### src/rtl/pipe_pkg.sv
// Shared definitions for the MIPS pipeline register chain and forwarding unit:
// bubble instruction, opcode/funct constants and the stage-action encoding.
package pipe_pkg;

  localparam logic [31:0] NOP_INSTR = 32'h0000_0000;

  localparam logic [5:0] OP_REG  = 6'b000000;
  localparam logic [5:0] OP_JUMP = 6'b000010;
  localparam logic [5:0] OP_BGTI = 6'b000111;
  localparam logic [5:0] OP_ADDI = 6'b001000;
  localparam logic [5:0] OP_SLTI = 6'b001010;
  localparam logic [5:0] OP_ANDI = 6'b001100;
  localparam logic [5:0] OP_ORI  = 6'b001101;
  localparam logic [5:0] OP_XORI = 6'b001110;
  localparam logic [5:0] OP_SLLI = 6'b011000;
  localparam logic [5:0] OP_LW   = 6'b100011;
  localparam logic [5:0] OP_SW   = 6'b101011;

  localparam logic [5:0] FN_NOP  = 6'b000000;
  localparam logic [5:0] FN_SLLV = 6'b000100;
  localparam logic [5:0] FN_JR   = 6'b001000;
  localparam logic [5:0] FN_ADD  = 6'b100000;
  localparam logic [5:0] FN_SUB  = 6'b100010;
  localparam logic [5:0] FN_AND  = 6'b100100;
  localparam logic [5:0] FN_OR   = 6'b100101;
  localparam logic [5:0] FN_XOR  = 6'b100110;
  localparam logic [5:0] FN_SLT  = 6'b101010;

  typedef enum logic [1:0] {
    ACT_RUN        = 2'd0,
    ACT_STALL_IDEX = 2'd1,
    ACT_STALL_IFID = 2'd2,
    ACT_FLUSH      = 2'd3
  } stage_action_e;

  // Load-use stall outranks the jump stall, which outranks the flush.
  function automatic stage_action_e select_action(input logic stall_idex,
                                                  input logic stall_ifid,
                                                  input logic flush_ifid);
    stage_action_e act;
    if (stall_idex) begin
      act = ACT_STALL_IDEX;
    end else if (stall_ifid) begin
      act = ACT_STALL_IFID;
    end else if (flush_ifid) begin
      act = ACT_FLUSH;
    end else begin
      act = ACT_RUN;
    end
    return act;
  endfunction

endpackage

### src/rtl/pipe_stage_regs_sat_counter.sv
// Saturating up-counter with synchronous clear; holds at all-ones.
module sat_counter #(
  parameter int W = 16
) (
  input  logic         clk,
  input  logic         clr,
  input  logic         inc,
  output logic [W-1:0] count
);

  localparam logic [W-1:0] MAX_C = {W{1'b1}};
  localparam logic [W-1:0] ONE_C = {{(W-1){1'b0}}, 1'b1};

  logic [W-1:0] count_r;
  logic [W-1:0] count_nxt_s;

  // Next count: increment unless already at the ceiling.
  always_comb begin
    count_nxt_s = count_r;
    if (inc && (count_r != MAX_C)) begin
      count_nxt_s = count_r + ONE_C;
    end else begin
      count_nxt_s = count_r;
    end
  end

  // Count register with synchronous clear.
  always_ff @(posedge clk) begin
    if (clr) begin
      count_r <= {W{1'b0}};
    end else begin
      count_r <= count_nxt_s;
    end
  end

  assign count = count_r;

endmodule

### src/rtl/pipe_stage_regs.sv
// IF/ID -> ID/EX -> EX/MEM -> MEM/WB instruction and data registers with
// stall/bubble/flush control and saturating stall/flush event counters.
module pipe_stage_regs
  import pipe_pkg::*;
#(
  parameter int CNT_W = 16
) (
  input  logic             clk,
  input  logic             rst,
  input  logic [31:0]      instr_if,
  input  logic [31:0]      alu_result_ex,
  input  logic [31:0]      store_data_ex,
  input  logic [31:0]      mem_rdata,
  input  logic             stall_ifid,
  input  logic             stall_idex,
  input  logic             flush_ifid,
  output logic             pc_en,
  output logic [31:0]      instrIFID,
  output logic [31:0]      instrIDEX,
  output logic [31:0]      instrEXMEM,
  output logic [31:0]      instrMEMWB,
  output logic [31:0]      aluEXMEM_Data,
  output logic [31:0]      aluMEMWB_Data,
  output logic [31:0]      EXMEM_Data2Mem,
  output logic [31:0]      MEMWB_MemData,
  output logic [CNT_W-1:0] stall_cnt,
  output logic [CNT_W-1:0] flush_cnt
);

  stage_action_e action_s;

  logic [31:0] ifid_r, idex_r, exmem_r, memwb_r;
  logic [31:0] alu_exmem_r, alu_memwb_r, st_exmem_r, ld_memwb_r;

  logic [31:0] ifid_nxt_s, idex_nxt_s, exmem_nxt_s;
  logic [31:0] alu_exmem_nxt_s, st_exmem_nxt_s;

  logic stall_any_s;
  logic flush_applied_s;

  // Decode the prioritised stage action for this cycle.
  always_comb begin
    action_s = select_action(stall_idex, stall_ifid, flush_ifid);
  end

  assign stall_any_s     = stall_ifid | stall_idex;
  assign flush_applied_s = (action_s == ACT_FLUSH);
  assign pc_en           = ~stall_any_s;

  // Next-state of the front stages (IF/ID, ID/EX) per stage action.
  always_comb begin
    ifid_nxt_s = ifid_r;
    idex_nxt_s = idex_r;
    case (action_s)
      ACT_RUN: begin
        ifid_nxt_s = instr_if;
        idex_nxt_s = ifid_r;
      end
      ACT_STALL_IDEX: begin
        ifid_nxt_s = ifid_r;
        idex_nxt_s = idex_r;
      end
      ACT_STALL_IFID: begin
        ifid_nxt_s = ifid_r;
        idex_nxt_s = NOP_INSTR;
      end
      ACT_FLUSH: begin
        ifid_nxt_s = NOP_INSTR;
        idex_nxt_s = ifid_r;
      end
      default: begin
        ifid_nxt_s = NOP_INSTR;
        idex_nxt_s = NOP_INSTR;
      end
    endcase
  end

  // Next-state of EX/MEM: a load-use stall injects a bubble with zeroed data.
  always_comb begin
    exmem_nxt_s     = idex_r;
    alu_exmem_nxt_s = alu_result_ex;
    st_exmem_nxt_s  = store_data_ex;
    if (action_s == ACT_STALL_IDEX) begin
      exmem_nxt_s     = NOP_INSTR;
      alu_exmem_nxt_s = 32'h0000_0000;
      st_exmem_nxt_s  = 32'h0000_0000;
    end else begin
      exmem_nxt_s     = idex_r;
      alu_exmem_nxt_s = alu_result_ex;
      st_exmem_nxt_s  = store_data_ex;
    end
  end

  // Stage registers; MEM/WB advances under every action.
  always_ff @(posedge clk) begin
    if (rst) begin
      ifid_r      <= NOP_INSTR;
      idex_r      <= NOP_INSTR;
      exmem_r     <= NOP_INSTR;
      memwb_r     <= NOP_INSTR;
      alu_exmem_r <= 32'h0000_0000;
      st_exmem_r  <= 32'h0000_0000;
      alu_memwb_r <= 32'h0000_0000;
      ld_memwb_r  <= 32'h0000_0000;
    end else begin
      ifid_r      <= ifid_nxt_s;
      idex_r      <= idex_nxt_s;
      exmem_r     <= exmem_nxt_s;
      alu_exmem_r <= alu_exmem_nxt_s;
      st_exmem_r  <= st_exmem_nxt_s;
      memwb_r     <= exmem_r;
      alu_memwb_r <= alu_exmem_r;
      ld_memwb_r  <= mem_rdata;
    end
  end

  assign instrIFID      = ifid_r;
  assign instrIDEX      = idex_r;
  assign instrEXMEM     = exmem_r;
  assign instrMEMWB     = memwb_r;
  assign aluEXMEM_Data  = alu_exmem_r;
  assign EXMEM_Data2Mem = st_exmem_r;
  assign aluMEMWB_Data  = alu_memwb_r;
  assign MEMWB_MemData  = ld_memwb_r;

  sat_counter #(.W(CNT_W)) u_stall_cnt (
    .clk   (clk),
    .clr   (rst),
    .inc   (stall_any_s),
    .count (stall_cnt)
  );

  sat_counter #(.W(CNT_W)) u_flush_cnt (
    .clk   (clk),
    .clr   (rst),
    .inc   (flush_applied_s),
    .count (flush_cnt)
  );

endmodule

### config.mk
export PLATFORM = ihp-sg13g2
export DESIGN_NAME = pipe_stage_regs
export DESIGN_NICKNAME = d
export VERILOG_FILES = /design/src/rtl/pipe_pkg.sv /design/src/rtl/pipe_stage_regs_sat_counter.sv /design/src/rtl/pipe_stage_regs.sv
export SDC_FILE = /design/constraint.sdc
export NUM_CORES = 1
export LEC_CHECK = 0
export ABC_AREA = 1
export BUFFER_PORTS_ARGS = -buffer_cell sg13g2_buf_4
export CORE_AREA = 18 18 227 230
export CTS_CLUSTER_DIAMETER = 100
export DETAILED_ROUTE_END_ITERATION = 7
export DIE_AREA = 0 0 245 248
export GPL_TIMING_DRIVEN = 0
export PLACE_DENSITY = 0.76
export SYNTH_ARGS = -nofsm -noshare
export SYNTH_HDL_FRONTEND = slang
export SYNTH_SLANG_ARGS = --single-unit
export TNS_END_PERCENT = 30
### constraint.sdc
create_clock -name clk -period 1.8 [get_ports clk]
set_input_delay 0 -clock clk [delete_from_list [all_inputs] [get_ports clk]]
set_output_delay 0 -clock clk [all_outputs]
set_load 0.01 [all_outputs]
==> results of run 1 <==
[routing by layer]
metal	share of wire	up-vias
Metal2	0.57	4147
Metal1	-	4775
Metal4	0.030	0
Metal5	0	-
Metal3	0.40	186
[synthesized netlist by cell type, drive strengths merged]
cell	instances	share of area
xor2	2	0.0015
nor2b	195	0.092
tiehi	1	0.00038
nor2	100	0.039
dfrbpq	288	0.73
a22oi	33	0.019
nand4	3	0.0017
a21oi	50	0.023
nand2b	4	0.0019
nand3	33	0.015
inv	20	0.0063
nor3	7	0.0044
nand2	45	0.017
and2	2	0.00094
and3	1	0.00066
xnor2	13	0.0098
buf	56	0.023
o21ai	31	0.015
[sequential cells by signal, indices dropped and copies added, names as in the netlist]
signal	cells
MEMWB_MemData	32
u_stall_cnt.count	16
u_flush_cnt.count	16
instrIFID	32
EXMEM_Data2Mem	32
aluEXMEM_Data	32
instrIDEX	32
aluMEMWB_Data	32
instrEXMEM	32
instrMEMWB	32
[where the power goes]
part	switching [mW]	total (mW)	internal, mW
Clock	1.85	5.43	3.58
Combinational	0.461	1.05	0.586
Sequential	0.0738	8.95	8.88
[through the flow]
stage          cells   util  area [um^2]  hold slack (ns)  setup slack [ns]
2_1_floorplan   1171      -        21400           0.0901             0.124
3_3_place_gp    1590  0.635        27500            0.153           -0.0806
3_5_place_dp    1643  0.644        27900            0.154            -0.361
4_1_cts         1834  0.743        32200          0.00926            0.0127
5_1_grt         1868  0.750        32500           0.0148            -0.203
6_report        1868  0.750        32500           0.0304            -0.132
[critical path, stage by stage (launching register included)]
cell and delay (ns):
dfrbpq_2 0.20, nand2_2 0.07, nor2_2 0.09, nand2_2 0.08, nor2b_2 0.08, nand2_2 0.07
buf_1 0.08, buf_1 0.07, buf_1 0.07, buf_1 0.06, buf_1 0.07, buf_1 0.07
buf_1 0.08, buf_1 0.07, buf_1 0.07, buf_1 0.07, buf_1 0.07, buf_1 0.08
nor2_1 0.08, nand2_1 0.12, nand2b_1 0.08, and2_1 0.09
[worst paths after layout]
kind | from | endpoint | slack, ns | cells past startpoint
setup / recovery | u_flush_cnt.count[1] | u_flush_cnt.count[6] | -0.13 | 21
hold / removal | stall_ifid | instrIFID[17] | 0.03 | 5
setup reg to reg | u_flush_cnt.count[1] | u_flush_cnt.count[6] | -0.13 | 21
hold reg to reg | instrEXMEM[27] | instrMEMWB[27] | 0.27 | 1
[area by class of cell]
| type | instances | area share |
|---|---|---|
| buffer | 56 | 0.0138 |
| inverter | 20 | 0.00380 |
| clock buffer | 49 | 0.0624 |
| tie | 288 | 0.0643 |
| timing repair buffer | 648 | 0.276 |
| sequential | 288 | 0.435 |
| multi-input combinational | 519 | 0.145 |
[cell families after synthesis]
logic type | share of synthesized area
compound gates | 0.0565
simple gates | 0.173
xor+xnor | 0.0113
flops | 0.729
buf+inv | 0.0293
other cells | 0.000375
[timing repair]
action                                  4_1_cts  5_1_grt
hold buffers                                131        0
gates resized for setup                       9       19
setup buffers                                11       34
endpoints found under the setup margin       29       52
pin swaps                                     4       12
endpoints found under the hold margin       132        0
==> impl_results.md, run 1 <==
- Seq/Total Area, Yosys: 0.729
- H-tree levels: 3
- Clock tree buffer depth: 3
- TritonCTS Buffers: 45
- Largest net degree at the start of global routing: 9
- Routability cong.: roughly 0.60
- Final setup viols: 2
- Worst Setup Start Kind: flop
- Most frequent cells in the layout: buf_4 (423), tiehi (288), dfrbpq_1 (283)
- Number of synthesized register bits: ~290
- Final worst setup slack: -0.132 ns
- Final Skew: approximately 0.0074 ns
- Synthesis Warnings: 1
- Power Total: between 15 and 20 mW
- Fmax: between 500 and 600 MHz
- GRT Overall Usage: 0.120
- Synthesized cell area: 0.0194 mm^2
- Setup TNS: -0.207 ns
- DR WL Metal3: 22,400 um
- Crit share post-route: 1.07
- CTS clock-pin slew for the worst setup and hold paths: 0.03 ns
- PortBufs: 419
- Rows: 55
- Slew Viols, Final: 0
- Vias post-DR: slightly above 9,000
- Core Region: 0.0433 mm^2
- Wire length per cell: 30.3 um
- Syn avg cell area: 21.9 um^2
- GRT Metal2 Usage: 0.322
- Commonest non-fill, non-tap cell in the layout: buf_4
- # Taps: 0
- Initial antenna violation count: 0
- Crit end category: flop
- Area Overhead vs Synth: 67.9%
- Share of cells above drive strength 1: 0.278
- Final min period: 1.93 ns
- # IOs: 422
- Maximum VDD drop: between 6 and 7 mV
- Register Area: 0.0141 mm^2
- PwrDens: around 470 mW/mm^2
- Lkg Pwr: approximately 1000 nW
- Drt initial violations: 560
- Vias per std cell: 4.88
- Root Driver: buf_8
- Critical Path RT: 1.99 ns
- Status: finished, violations left
- Hold Vio Cnt, Final: 0
- WL final: around 57,000 um
- Worst-Margin Slew: 0.281 ns
- Placed wire-length estimate: 41,600 um
- First-pass GRT wire length: ~80,000 um
- Global Route Metal3 Usage: 0.172
- Metal4 usage: 0.00511
- CP arrival: about 2.1 ns
- Diodes inserted: 0
- RSZ-0062 raised after global routing: true
- Die Span X: 245 um
- Hold/Removal Path Class: input port to flop
- Fillers: about 1,700
- Vias in the first global route: 9,442
- Remaining antenna violation count: 0
- CTS tree: done
- Remaining global-route overflow: 0
- Total routed wire length on the Metal2 layer: 32,400 um
- Height of the die: about 250 um
- Worst slew margin: 0.888
- Metal4 wire len: 1700 um
- Worst-path fanout max: 4
- Critical path class: flop to flop
- Multi-input gate area: approximately 0.0047 mm^2
- Grt peak-use layer: Metal2
- Cell variety after synth: 26
- Clock Latency Late Sink: approximately 0.3 ns
- Synthesized instance count: 884
- Starting Density: 0.447
- Remaining DRCs: 0
- Max-fanout violation count: 0
- Nets: 1,999
- Die Area: 0.0608 mm^2
- Total of max-cap violations: 0
- Failing checks: negative setup slack
- Clock Sinks: 288
- DR pass1 iterations: 5
Note: power is estimated with default switching activity, not from simulation.
==> inputs of run 2 (changes only) <==
ABC_AREA = unset   (was 1)
CORE_AREA = 18 18 230 233   (was 18 18 227 230)
DIE_AREA = 0 0 248 251   (was 0 0 245 248)
==> impl_results.md, run 2 <==
- TritonCTS Buffers: 45
- Buffers plus inverters on the worst setup path: 8
- Total of max-cap violations: 0
- Post-placement cell count: approximately 1,700
- PortBufs: 418
- Fmax: 676 MHz
- Hold Vio Cnt, Final: 0
- Vias in the first global route: a little under 10,000
- Remaining global-route overflow: 0
- GRT Overall Usage: 0.126
- Cell taking the most area after synthesis: dfrbpq_1
- Routability cong.: 0.559
- Largest stage delay on the critical path: 0.38 ns
- CTS tree: done
- Largest net degree at the start of global routing: 9
- Drt initial violations: 581
- Die Span X: 248 um
- Height of the die: 251 um
- Worst Setup Start Kind: input port
- Crit end category: flop
- Nets: 2,003
- RSZ-0062 raised after global routing: false
- # IOs: 422
- DR pass1 iterations: 4
- Commonest non-fill, non-tap cell in the layout: buf_4
- Remaining DRCs: 0
- Design area: 0.0326 mm^2
- Most common cell in the netlist: dfrbpq_1
- Placed wire-length estimate: 42,600 um
- Worst-Margin Slew: 0.322 ns
- Root Driver: buf_8
- DP Area: about 0.028 mm^2
- Slowest CP cell: dlygate4sd3_1
- Synthesized instance count: about 940
- Number of synthesized register bits: 288
- First-pass GRT wire length: 86,300 um
- Synthesis Warnings: 1
- Largest cells by area after synthesis: dfrbpq_1 (71%), nor2b_1 (4.9%), and2_1 (4.4%)
- Hold/Removal Path Class: input port to flop
- Wire length per cell: 32.5 um
- Lkg Pwr: 1090 nW
- Most frequent cells in the layout: buf_4 (421), dfrbpq_1 (288), tiehi (288)
- H-tree levels: 3
- WL final: 60,800 um
- Seq/Total Area, Yosys: 0.708
- Initial antenna violation count: 0
- Critical path class: input port to flop
- Synth Flop Type: dfrbpq_1
- Slew Viols, Final: 0
- CTS clock-pin slew for the worst setup and hold paths: roughly 0.030 ns
- Cell variety after synth: 28
- Share of cells above drive strength 1: 0.265
- Worst slew margin: 0.872
- Clock Latency Late Sink: 0.31 ns
- Rows: 56
- Diodes inserted: 0
- CP cell instances: dlygate4sd3_1 > buf_8 > or2_1 > buf_4 > inv_4 > buf_4 > buf_1 > buf_2 > buf_1 > nand3_1 > a21oi_1
- List of most frequent post-synthesis cells: dfrbpq_1 (288), nor2b_1 (107), and2_1 (97)
- CP arrival: 1.65 ns
- Clock Sinks: 288
- Crit share post-route: 0.822
- Worst setup startpoint: stall_ifid
- Die Area: 0.0622 mm^2
- PwrDens: 471 mW/mm^2
- Final Skew: 0.00953 ns
- Synthesized cell area: 0.0199 mm^2
- Critical R2R Launch: u_stall_cnt.count[7]
- Critical Path RT: between 1.5 and 2 ns
- Vias post-DR: between 9,000 and 10,000
- # resized after CTS: 0
- Worst-path fanout max: 8
- CP top delay family: buffers and inverters
- Vias per std cell: 5.16
- Area Overhead vs Synth: 63.7%
- Core Region: 0.0448 mm^2
- Fillers: 1,774
- Setup TNS: 0 ns
- Maximum VDD drop: 6.81 mV
- Remaining antenna violation count: 0
- # Taps: 0
- Synth top area share: 0.708
- Syn avg cell area: 21.3 um^2
- Hold wc startpoint: rst
- Status: complete, no violations
- Post-layout util: 0.728
- Clock tree buffer depth: 3
- Final std cells w/o fill: approximately 1,900
- Final min period: 1.48 ns
- Final setup viols: 0
- Starting Density: 0.444
- Max-fanout violation count: 0
run 2: changes by cell type after synthesis, sizes merged, moves of 9 or more:
cell	delta
and2	+95
nand3	+17
xnor2	-13
nand2	-9
nor4	+10
nor2	-48
a22oi	-33
a21oi	+36
nor2b	-88
o21ai	-26
mux2	+12
inv	+26
nor3	+46
buf	+11
run 2: cell type report:
type	count	area, um^2	area share
Buffer	67	550	0.0169
Clock buffer	49	2030	0.0622
Inverter	46	256	0.00785
Multi-Input combinational cell	533	4990	0.153
Sequential cell	288	14100	0.433
Tie cell	288	2090	0.0641
Timing Repair Buffer	601	8570	0.263
run 2: layer usage:
| metal | track usage | wire length [um] | vias up |
|---|---|---|---|
| Metal2 | 0.333 | 33200 | 4503 |
| Metal5 | 0 | 3 | - |
| Metal1 | - | - | 4887 |
| Metal3 | 0.182 | 25200 | 271 |
| Metal4 | 0.00886 | 2420 | 2 |
run 2: tightest hold or removal path: stages:
cell,delay [ns]
buf_1,0.08
buf_2,0.10
nor2b_1,0.04
mux2_1,0.10
run 2: worst paths after layout:
kind / to / slack [ns] / depth (start not counted)
max: instrIFID[6] / 0.32 / 11
min: u_flush_cnt.count[8] / 0.05 / 4
max reg2reg: u_stall_cnt.count[4] / 0.59 / 5
min reg2reg: instrMEMWB[27] / 0.27 / 1
run 2: repair_timing:
action,4_1_cts,5_1_grt
hold endpoints to repair,134,0
setup buffers,0,0
hold buffers,130,0
run 2: metrics by stage:
step / worst slack [ns] / hold WS [ns] / power (mW)
3_5_place_dp: 0.281 / 0.151 / 9.65
5_1_grt: 0.217 / 0.0357 / 15.7
2_1_floorplan: 0.705 / 0.0865 / 9.19
3_3_place_gp: 0.636 / 0.150 / 9.60
6_report: 0.320 / 0.0459 / 15.3
4_1_cts: 0.347 / 0.0333 / 15.3
run 2: cells by family (layout without fill, tap and decap cells):
| kind of cell | after synthesis | after routing | share of synthesized area |
|---|---|---|---|
| AND/OR/NAND/NOR | 427 | 427 | 0.196 |
| flip-flops | 288 | 288 | 0.708 |
| buffers and inverters | 113 | 763 | 0.0405 |
| AO/OA/AOI/OAI | 94 | 94 | 0.0436 |
| multiplexers | 12 | 12 | 0.0109 |
| other | 1 | 288 | 0.000364 |
run 2: power breakdown:
group          internal, mW  switching, mW
Combinational         0.513          0.423
Sequential             8.83         0.0544
Clock                  3.58           1.94
Total                  12.9           2.42
==> inputs of run 3 (changes only) <==
clock period = 1.25 ns   (was 1.8 ns; I/O delays follow)
==> impl_results.md, run 3 (synthesis gave the netlist of run 2 again) <==
- Status: complete, no violations
- Critical path class: flop to flop
- Area Overhead vs Synth: 63.8%
- R2R cell count: 5
- CTS clock-pin slew for the worst setup and hold paths: 0.03 ns
- PortBufs: 418
- Slowest CP cell: nor4_1
- Sequential Power Share: 0.579
- Vias per std cell: between 5 and 6
- Clock power share: 0.360
- First-pass GRT wire length: around 86,000 um
- Reg2Reg Capture Point: u_stall_cnt.count[1]
- Net switching power: ~3.5 mW
- Drt initial violations: 579
- # IOs: 422
- Core Region: 0.0448 mm^2
- CP arrival: 1.37 ns
- Critical Path RT: 1.43 ns
- Clock Sinks: 288
- Root Driver: buf_8
- GRT Overall Usage: 0.127
- Routability cong.: 0.559
- RSZ-0062 raised after global routing: true
- Pint: around 19 mW
- Hold depth: 4
- Buffers plus inverters on the worst setup path: 1
- Die Area: between 0.06 and 0.07 mm^2
- Worst Setup Start Kind: flop
- Remaining global-route overflow: 0
- Lkg Pwr: 1090 nW
- Critical R2R Launch: u_stall_cnt.count[7]
- Commonest non-fill, non-tap cell in the layout: buf_4
- Slew Viols, Final: 0
- Total routed wire length on the Metal2 layer: roughly 33,000 um
- Rows: 56
- Worst slew margin: 0.868
- FF-to-FF setup slack: ~0.062 ns
- Height of the die: 251 um
- Remaining antenna violation count: 0
- Post-layout util: 0.728
- Initial antenna violation count: 0
- Final min period: 1.19 ns
- H-tree levels: 3
- Post-CTS setup buffers: 0
- Hold/Removal Path Class: input port to flop
- Hold wc startpoint: rst
- Crit end category: flop
- Diodes inserted: 0
- Final setup viols: 0
- Worst-path fanout max: 7
- Worst-Margin Slew: 0.331 ns
- Metal4 wire len: 2510 um
- Clock Latency Late Sink: 0.32 ns
- # Taps: 0
- Final Skew: 0.00913 ns
- Crit share post-route: 0.950
- Remaining DRCs: 0
- Clock tree buffer depth: 3
- Largest net degree at the start of global routing: 9
- Vias post-DR: 9,713
- Vias in the first global route: 9,914
- CP cell instances: nand3_1 > buf_1 > nor4_1 > a21oi_1 > nor3_1
- Placed wire-length estimate: 42,600 um
- Fillers: 1,774
- Share of cells above drive strength 1: 0.267
- Maximum VDD drop: 13.0 mV
- Fmax: 842 MHz
- Max-fanout violation count: 0
- DR WL Metal3: roughly 25,000 um
- Starting Density: 0.444
- Nets: 2,004
- Hold Vio Cnt, Final: 0
- Largest stage delay on the critical path: ~0.30 ns
- CP top delay family: simple AND/OR/NAND/NOR gates
- Switch share: 0.157
- Hold EP: u_flush_cnt.count[7]
- Comb pwr share: 0.061
- CTS tree: done
- WL final: approximately 60,000 um
- PwrDens: roughly 680 mW/mm^2
- Die Span X: 248 um
- Most frequent cells in the layout: buf_4 (421), tiehi (288), dfrbpq_1 (285)
- Setup TNS: 0 ns
- DR pass1 iterations: 4
- Total of max-cap violations: 0
- Wire length per cell: 32.6 um
- TritonCTS Buffers: 45
[run 3: cell count changes in the layout (fill, tap and decap cells not counted)]
| cell | previous run | this run |
|---|---|---|
| buf_2 | 14 | 15 |
| dfrbpq_2 | 0 | 3 |
| buf_1 | 102 | 101 |
| dfrbpq_1 | 288 | 285 |
| dlygate4sd3_1 | 130 | 131 |
[run 3: timing repair]
item	4_1_cts	5_1_grt
setup endpoints to repair	0	17
gates resized for setup	0	4
hold endpoints to repair	134	0
hold buffers	131	0
[run 3: layer usage]
metal,up-vias,GRT usage,part of all wire
Metal5,-,0,0.00080
Metal4,4,0.00886,0.041
Metal3,269,0.182,0.41
Metal2,4553,0.334,0.54
Metal1,4887,-,-
[run 3: through the flow]
stage                     hold slack [ns]  power [mW]  setup WS, ns  instances  instance area, um^2
after floorplan                    0.0865        13.2         0.155       1222                22000
after global placement              0.150        13.8        0.0862       1640                28100
after detailed placement            0.151        13.9        -0.269       1693                28400
after CTS                          0.0333        22.0        0.0536       1873                32600
after global routing               0.0357        22.6      -0.00906       1873                32600
final                              0.0468        22.1        0.0623       1873                32600
[run 3: tightest hold or removal path, cell delays in order]
cell and delay [ns]:
buf_1 0.08, buf_2 0.10, nor2_1 0.04, mux2_1 0.10
[run 3: power by group through the flow]
stage / clock, mW / combinational, mW / sequential (mW)
after floorplan: 0 / 0.335 / 12.9
after global placement: 0 / 0.950 / 12.9
after detailed placement: 0 / 1.01 / 12.9
after CTS: 7.90 / 1.29 / 12.8
after global routing: 8.30 / 1.45 / 12.8
final: 7.95 / 1.35 / 12.8
[run 3: how the worst max path moves through the flow]
stage                                        to  cells past startpoint             startpoint  slack, ns
after CTS                  u_stall_cnt.count[1]                      5   u_stall_cnt.count[7]       0.05
after global routing      u_stall_cnt.count[10]                      4  u_stall_cnt.count[14]     -0.009
after detailed placement          instrIFID[30]                      8                    rst      -0.27
after floorplan            u_flush_cnt.count[8]                      6   u_flush_cnt.count[2]       0.15
final                      u_stall_cnt.count[1]                      5   u_stall_cnt.count[7]       0.06
after global placement    u_flush_cnt.count[10]                      6   u_flush_cnt.count[1]       0.09
[run 3: cell type report]
cell class              count  area [um^2]  share of cell area
flip-flops and latches    288        14100               0.433
repair buffers            602         8590               0.263
multi-input cells         533         4990               0.153
tie cells                 288         2090              0.0641
clock buffers              49         2030              0.0621
plain buffers              67          550              0.0169
inverters                  46          256             0.00784
